<file path="config.mk">
export PLATFORM = ihp-sg13g2
export DESIGN_NAME = raster_traverse
export DESIGN_NICKNAME = d
export VERILOG_FILES = /design/src/rtl/raster_traverse_pkg.sv /design/src/rtl/raster_traverse_edge_stepper.sv /design/src/rtl/raster_traverse.sv
export SDC_FILE = /design/constraint.sdc
export NUM_CORES = 2
export LEC_CHECK = 0
export CELL_PAD_IN_SITES_DETAIL_PLACEMENT = 1
export CELL_PAD_IN_SITES_GLOBAL_PLACEMENT = 2
export CORE_MARGIN = 24
export CORE_UTILIZATION = 37
export DETAILED_ROUTE_END_ITERATION = 10
export DONT_BUFFER_PORTS = 1
export GPL_ROUTABILITY_DRIVEN = 0
export PLACE_DENSITY_LB_ADDON = 0.1
export SLEW_MARGIN = 20
export SYNTH_ARGS = -nofsm -noshare
export SYNTH_HDL_FRONTEND = slang
export SYNTH_HIERARCHICAL = 1
export SYNTH_SLANG_ARGS = --single-unit
</file>
<file path="constraint.sdc">
create_clock -name clk -period 3.14 [get_ports clk]
set_clock_uncertainty 0.05 [all_clocks]
set_input_delay 0.157 -clock clk [delete_from_list [all_inputs] [get_ports clk]]
set_output_delay 0.157 -clock clk [all_outputs]
set_load 0.05 [all_outputs]
</file>
<file path="src/rtl/raster_traverse_pkg.sv">
// raster_pkg: shared widths, screen limits and FSM encoding for the rasteriser
package raster_pkg;
  localparam int EW = 20;
  localparam int SCREEN_W = 320;
  localparam int SCREEN_H = 240;
  typedef logic signed [EW-1:0] edge_acc_t;
  typedef enum logic [1:0] {IDLE, MUL, INIT, SCAN} raster_state_t;
endpackage

</file>
<file path="src/rtl/raster_traverse_edge_stepper.sv">
// edge_stepper: incremental evaluator for one edge function across a raster scan
module edge_stepper import raster_pkg::*; #(
  parameter int W = EW
) (
  input  logic                clk,
  input  logic                rst,
  input  logic                i_load,
  input  logic signed [W-1:0] i_load_val,
  input  logic signed [8:0]   i_a,
  input  logic signed [8:0]   i_b,
  input  logic                i_step_x,
  input  logic                i_step_y,
  output logic signed [W-1:0] o_cur,
  output logic                o_neg
);
  logic signed [W-1:0] r_row, r_cur, w_a, w_b;
  assign w_a = {{(W-9){i_a[8]}}, i_a};
  assign w_b = {{(W-9){i_b[8]}}, i_b};
  // Row start value steps by B on a new row; the running value steps by A along x
  always_ff @(posedge clk)
    if (rst) begin
      r_row <= '0;
      r_cur <= '0;
    end else if (i_load) begin
      r_row <= i_load_val;
      r_cur <= i_load_val;
    end else if (i_step_y) begin
      r_row <= r_row + w_b;
      r_cur <= r_row + w_b;
    end else if (i_step_x)
      r_cur <= r_cur + w_a;
  assign o_cur = r_cur;
  assign o_neg = r_cur[W-1];
endmodule

</file>
<file path="src/rtl/raster_traverse.sv">
// raster_traverse: walks a triangle's bounding box and emits covered pixels; RASTER_BOTH_WINDING_EN also accepts all-nonpositive edges
module raster_traverse import raster_pkg::*; #(
  parameter int EW = raster_pkg::EW
) (
  input  logic               clk,
  input  logic               rst,
  input  logic               i_tri_start,
  input  logic signed [8:0]  i_a1,
  input  logic signed [8:0]  i_a2,
  input  logic signed [8:0]  i_a3,
  input  logic signed [8:0]  i_b1,
  input  logic signed [8:0]  i_b2,
  input  logic signed [8:0]  i_b3,
  input  logic signed [16:0] i_c1,
  input  logic signed [16:0] i_c2,
  input  logic signed [16:0] i_c3,
  input  logic [8:0]         i_bbxi,
  input  logic [8:0]         i_bbxf,
  input  logic [7:0]         i_bbyi,
  input  logic [7:0]         i_bbyf,
  output logic               o_busy,
  output logic               o_pix_valid,
  input  logic               i_pix_ready,
  output logic [8:0]         o_pix_x,
  output logic [7:0]         o_pix_y,
  output logic               o_tri_done
);
  raster_state_t r_state, w_next;
  logic signed [8:0] r_a [3], r_b [3], w_ia [3], w_ib [3];
  logic signed [16:0] r_c [3], w_ic [3];
  logic signed [EW-1:0] r_pa [3], r_pb [3], w_cur [3];
  logic [8:0] r_bxi, r_bxf, r_x;
  logic [7:0] r_byi, r_byf, r_y;
  logic [2:0] w_neg;
  logic w_empty, w_cov, w_adv, w_row_end, w_last, w_done, r_tri_done;
  assign w_ia = '{i_a1, i_a2, i_a3};
  assign w_ib = '{i_b1, i_b2, i_b3};
  assign w_ic = '{i_c1, i_c2, i_c3};
  assign w_empty = r_bxi > r_bxf || r_byi > r_byf;
  assign w_row_end = r_x == r_bxf;
  assign w_last = w_row_end && r_y == r_byf;
`ifdef RASTER_BOTH_WINDING_EN
  logic [2:0] w_zero;
  assign w_zero = {w_cur[2] == '0, w_cur[1] == '0, w_cur[0] == '0};
  assign w_cov = ~|w_neg || &(w_neg | w_zero);
`else
  assign w_cov = ~|w_neg;
`endif
  assign o_pix_valid = r_state == SCAN && w_cov;
  assign w_adv = r_state == SCAN && (!w_cov || i_pix_ready);
  assign o_busy = r_state != IDLE;
  assign o_pix_x = r_x;
  assign o_pix_y = r_y;
  assign o_tri_done = r_tri_done;
  // State register and the registered end-of-triangle pulse
  always_ff @(posedge clk) begin
    r_state <= rst ? IDLE : w_next;
    r_tri_done <= !rst && w_done;
  end
  // Next state; done fires on an empty box or on leaving the last position
  always_comb begin
    w_next = r_state;
    w_done = 1'b0;
    case (r_state)
      IDLE: if (i_tri_start) w_next = MUL;
      MUL: w_next = INIT;
      INIT: begin
        w_next = w_empty ? IDLE : SCAN;
        w_done = w_empty;
      end
      SCAN: if (w_adv && w_last) begin
        w_next = IDLE;
        w_done = 1'b1;
      end
    endcase
  end
  // Capture the triangle only when idle, so a stray start mid-scan is ignored
  always_ff @(posedge clk)
    if (r_state == IDLE && i_tri_start) begin
      r_a <= w_ia;
      r_b <= w_ib;
      r_c <= w_ic;
      r_bxi <= i_bbxi;
      r_bxf <= i_bbxf;
      r_byi <= i_bbyi;
      r_byf <= i_bbyf;
    end
  // Box-origin products, registered so the multipliers stay off the init add path
  always_ff @(posedge clk)
    if (r_state == MUL)
      for (int k = 0; k < 3; k++) begin
        r_pa[k] <= EW'(r_a[k]) * $signed({{(EW-9){1'b0}}, r_bxi});
        r_pb[k] <= EW'(r_b[k]) * $signed({{(EW-8){1'b0}}, r_byi});
      end
  // Raster position: x fastest, wrapping to the box start at each row end
  always_ff @(posedge clk)
    if (rst) begin
      r_x <= '0;
      r_y <= '0;
    end else if (r_state == INIT) begin
      r_x <= r_bxi;
      r_y <= r_byi;
    end else if (w_adv) begin
      r_x <= w_row_end ? r_bxi : r_x + 9'd1;
      r_y <= w_row_end ? r_y + 8'd1 : r_y;
    end
  for (genvar k = 0; k < 3; k++) begin : g_edge
    edge_stepper #(.W(EW)) u_step (
      .clk        (clk),
      .rst        (rst),
      .i_load     (r_state == INIT),
      .i_load_val (r_pa[k] + r_pb[k] + EW'(r_c[k])),
      .i_a        (r_a[k]),
      .i_b        (r_b[k]),
      .i_step_x   (w_adv && !w_row_end),
      .i_step_y   (w_adv && w_row_end && r_y != r_byf),
      .o_cur      (w_cur[k]),
      .o_neg      (w_neg[k])
    );
  end
endmodule

</file>
* Word level (Yosys, flattened, before mapping) *
Memories as Yosys holds them, arrays and structs flattened.
Cells that the tools add are included.

operators by class
  add/subtract/negate cells = 14
  multiply operators = 6
  divide/modulo/power cells = 0
  $lt $le $gt $ge = 2
  equal/unequal tests = 8
  shift operators = 0
  muxes and demuxes = 29
  bitwise gates (word level) = 0
  reduce and logical (&&, ||, !) cells = 23

operator list
  cell                                          number
  2-to-1 mux 20 bit                             15
  adder 20 x 9 -> 20 bit                        6
  adder 20 x 17 -> 20 bit                       3
  adder 20 bit                                  3
  multiplier 9 x 10 -> 19 bit                   3
  multiplier 9 x 9 -> 18 bit                    3
  2-to-1 mux 9 bit                              3
  2-to-1 mux 8 bit                              3
  adder 9 x 1 -> 9 bit (second input constant)  1
  equality test 9 bit                           1
  greater-than comparator 9 bit                 1
  logical AND 1 bit                             9
  adder 8 x 1 -> 8 bit (second input constant)  1
  equality test 8 bit                           1
  greater-than comparator 8 bit                 1
  != test 8 bit                                 1
  one-hot mux 2 bit (4 select lines)            1
  nonzero test 2 bit                            4
  2-to-1 mux 2 bit                              3
  equality test 2 bit (second input constant)   2
  AND reduction 2 bit                           2
  zero test 1 bit                               3
  2-to-1 mux 1 bit                              3
  nonzero test 3 bit                            1
  other kinds (7)                               8

storage, ports and cells
  bits in registers = 279
  latch bits = 0
  RAM bits = 120
  bits in read-only memories = 0
  output and inout port bits = 20
  logic and storage cells = 107
  memories = 2

memories
  memory  words  width  read ports  clocked after memory_dff  wr ports  RTL line               source
  r_pa    3      20     3           0                         3         raster_traverse.sv:31  logic signed [EW-1:0] r_pa [3], r_pb [3], w_cur [3];
  r_pb    3      20     3           0                         3         raster_traverse.sv:31

* Longest topological paths before layout *
  depth in word-level cells = 7
  gate-level depth with buffers = 30
  mapped depth without buffers = 23

* By module *
The synthesis kept the hierarchy.

modules (own cells, without submodules)
  module           instances  cells an instance  area an instance (um^2)  sequential area each (um^2)
  raster_traverse  1          5620               66528.4                  12933.0
  edge_stepper     3          525                6631.0                   1959.6

* Worst setup path before layout *
Ideal clock, no wire load.

  kind = register -> register
  from = mem r_pb[2][1] (netlist: r_pb[0][41])
  to = reg g_edge[2].u_step.r_cur[16]
  setup time = 117 ps
  data arrival time = 3178 ps
  required time = 2973 ps
  slack = -205 ps
  stages on the path, launching flop included = 30
  buffers on the path = 6
  clock period less this slack = 3345 ps
  cells stage by stage = dfrbpq_1 -> buf_1 -> a21o_1 -> a22oi_1 -> or2_1 -> buf_2 -> o21ai_1 -> a22oi_1 -> nor4_1 -> a21oi_1 -> o21ai_1 -> nand3_1 -> buf_2 -> o21ai_1 -> buf_4 -> nor4_1 -> or4_1 -> buf_2 -> o21ai_1 -> a21o_1 -> a22oi_1 -> buf_4 -> a21oi_1 -> a21o_1 -> a221oi_1 -> xnor2_1 -> and2_1 -> nor4_1 -> o21ai_1 -> and2_1

RTL lines
  what                  RTL line                            source
  from (decl)           raster_traverse.sv:31
  to (signal assigned)  raster_traverse_edge_stepper.sv:26  r_cur <= i_load_val;
  to (signal assigned)  raster_traverse_edge_stepper.sv:29  r_cur <= r_row + w_b;
  to (signal assigned)  raster_traverse_edge_stepper.sv:31  r_cur <= r_cur + w_a;
  to (decl)             raster_traverse_edge_stepper.sv:16  logic signed [W-1:0] r_row, r_cur, w_a, w_b;

==> flow_summary_export.csv <==
group,metric,value,unit
sta,finalCritPeriodShare,115,%
placed_design,placed_area,93700,um2
cells_and_area,nNetsFinal,8930,
min_path,min_path_type,"in -> reg",
worst_setup_path,slowest_stage,"nand4_1",
cells_and_area,finalNonFillerCells,8796,
sta,slew_violations,0,
logic_synthesis,syn_area_per_cell,12.0,um2
sta,period_minus_slack,3.63,ns
floorplan,ioPinCount,163,
global_route,grtUsageTotal,11.4,%
floorplan,die_h,531,um
floorplan,initial_core_util,37.3,%
cts,clock_path_buffers,3,
outcome,violations,"hold timing, fanout limit, setup timing",
worst_setup_path,cp.arrival,3.76,ns
run,max_cap_viol_count,0,
placed_design,hpwl,207000,um
worst_setup_path,crit_path_end,"g_edge[2].u_step/o_cur[18]",
route,metal3_length,114000,um
route,drtPass1Iterations,5,
route,wirelength,258000,um
cells_and_area,utilization,45.1,%
worst_setup_path,cpPeakStageDelay,0.23,ns
worst_setup_path,reg2regPathDepth,29,
global_route,grt_pass1_vias,53400,
sta,drv_fanout,2,
sta,fmax,276,MHz
floorplan,die-area,282000,um2
sta,tightest_slew,0.709,ns
sta,hold_viol_final,50,
route,drt_iter0_drc,2704,
cts,cts_sinks,384,
worst_setup_path,cp-end-kind,"register",
global_route,antenna_found_initial,2,
cts,cts_tree,"done",
route,drcViolationCount,0,
sta,slew_headroom,71.7,%
route,antenna_left,0,
logic_synthesis,syn_inst,7192,
route,dr_wl_metal4,7380,um
floorplan,die_w,531,um
cts,cts_made_buffers,58,
worst_setup_path,rr_endpoint,"g_edge[2].u_step/o_cur[18]",
global_route,grt_max_degree,129,
global_route,grt-ovfl-total,0,
floorplan,fp.coreArea,232000,um2
worst_setup_path,crit_fanout,8,
logic_synthesis,synth_area,86400,um2
cts,clockRootBuffer,"buf_16",
cells_and_area,finalInstanceArea,104000,um2
logic_synthesis,ys_warn_count,8,
route,highest_layer,"Metal5",
sta,hold_ws,-0.0793,ns
placed_design,io_buffers,0,
worst_setup_path,path_class,"reg -> reg",
route,wl_metal2,137000,um
worst_setup_path,crit_start,"r_pa[0][48]",
cts,insertion_delay,0.33,ns
route,vias,52400,
floorplan,row_count,127,
cts,path_clk_slew,0.03,ns
placed_design,placedCellCount,8167,
sta,setup_slack,-0.486,ns
worst_setup_path,cp.required,3.28,ns
worst_setup_path,cp-start-kind,"register",
worst_setup_path,timing.rr.start,"r_pa[0][48]",
cells_and_area,area_growth,20.9,%
cells_and_area,drive_above_1_share,7.74,%
global_route,grt_pass1_wl,381000,um
worst_setup_path,reg2reg_slack,-0.49,ns
sta,rsz0062_at_grt,"yes",
cts,htreeDepth,3,
sta,tns,-7.53,ns
route,via_per_inst,5.96,
floorplan,taps,0,
route,wl_per_cell,29.3,um
outcome,status,"complete, but fails checks",
sta,setup_viol,36,
[sequential cells by signal, summed over array words and instances, names as in the netlist]
| register | flops |
|---|---|
| g_edge.u_step/o_cur | 60 |
| g_edge.u_step/r_row | 60 |
| o_pix_x | 9 |
| o_pix_y | 8 |
| o_tri_done | 1 |
| r_a | 27 |
| r_b | 27 |
| r_bxf | 9 |
| r_bxi | 9 |
| r_byf | 8 |
| r_byi | 8 |
| r_c | 51 |
| r_pa | 54 |
| r_pb | 51 |
| r_state | 2 |
[routing by layer]
metal | global-route usage (%) | vias up
Metal4 | 0.258 | 23
Metal2 | 27.5 | 24300
Metal1 | - | 27100
Metal3 | 18.5 | 976
Metal5 | 0 | -
[worst min-delay path by stage]
stage | startpoint | endpoint | slack, ns | cells past startpoint
floorplan | r_pb[0][19] | r_pb[0][19] | 0.22 | 2
global placement | r_pb[0][58] | r_pb[0][58] | 0.23 | 2
detailed placement | r_pb[0][58] | r_pb[0][58] | 0.24 | 2
CTS | rst | g_edge[0].u_step/r_row[17] | -0.15 | 1
global route | rst | o_pix_x[7] | -0.03 | 1
finish | rst | o_pix_x[7] | -0.08 | 1
[cells in the final DEF (no fill, tap or decap), types with 30 or more instances in the layout]
cell type	instances
dfrbpq_1	327
nand2_2	61
nor2_1	542
nand3_1	147
a21oi_2	59
nor3_1	143
buf_2	204
dlygate4sd3_1	169
nand3b_1	35
nand4_1	106
and2_1	188
a21oi_1	432
nand2_1	949
nor4_1	60
nor2b_1	84
o21ai_1	718
xnor2_1	801
inv_1	281
buf_4	44
mux2_1	192
buf_16	77
nor2_2	38
tiehi	384
nand2b_1	174
buf_8	83
or3_1	30
buf_1	1429
xor2_1	235
a221oi_1	153
a21o_1	148
a22oi_1	197
dfrbpq_2	57
or2_1	138
[layout make-up]
| class | instances | area, um2 |
|---|---|---|
| flip-flops and latches | 384 | 18900 |
| clock buffers | 66 | 2990 |
| fillers | 17500 | 127000 |
| clock inverters | 2 | 10.9 |
| diodes | 1 | 5.44 |
| tie cells | 384 | 2790 |
| inverters | 284 | 1550 |
| multi-input cells | 5735 | 60100 |
| repair buffers | 1940 | 18100 |
[worst max-delay path: cells and delay by family, from the launching register on]
kind | cells | cell delay, ns
AO/OA/AOI/OAI | 14 | 1.41
AND/OR/NAND/NOR | 6 | 0.78
buffers and inverters | 7 | 0.79
flip-flops | 1 | 0.18
XOR/XNOR | 2 | 0.27
[per-stage QoR]
step / setup WS, ns / hold WS, ns
2_1_floorplan: -0.106 / 0.218
3_3_place_gp: -0.283 / 0.231
3_5_place_dp: -0.402 / 0.237
4_1_cts: -0.313 / -0.154
5_1_grt: -0.729 / -0.0274
6_report: -0.486 / -0.0793
[timing repair]
item,4_1_cts,5_1_grt
endpoints found under the hold margin,204,39
cloned,0,0
gates resized for setup,108,308
hold buffers,165,6
endpoints found under the setup margin,49,117
setup buffers,246,236
pin swaps,177,372
Power is left out: the tool's default activity adds up to more than one toggle a clock period on the data nets, which glitch-free logic cannot reach.
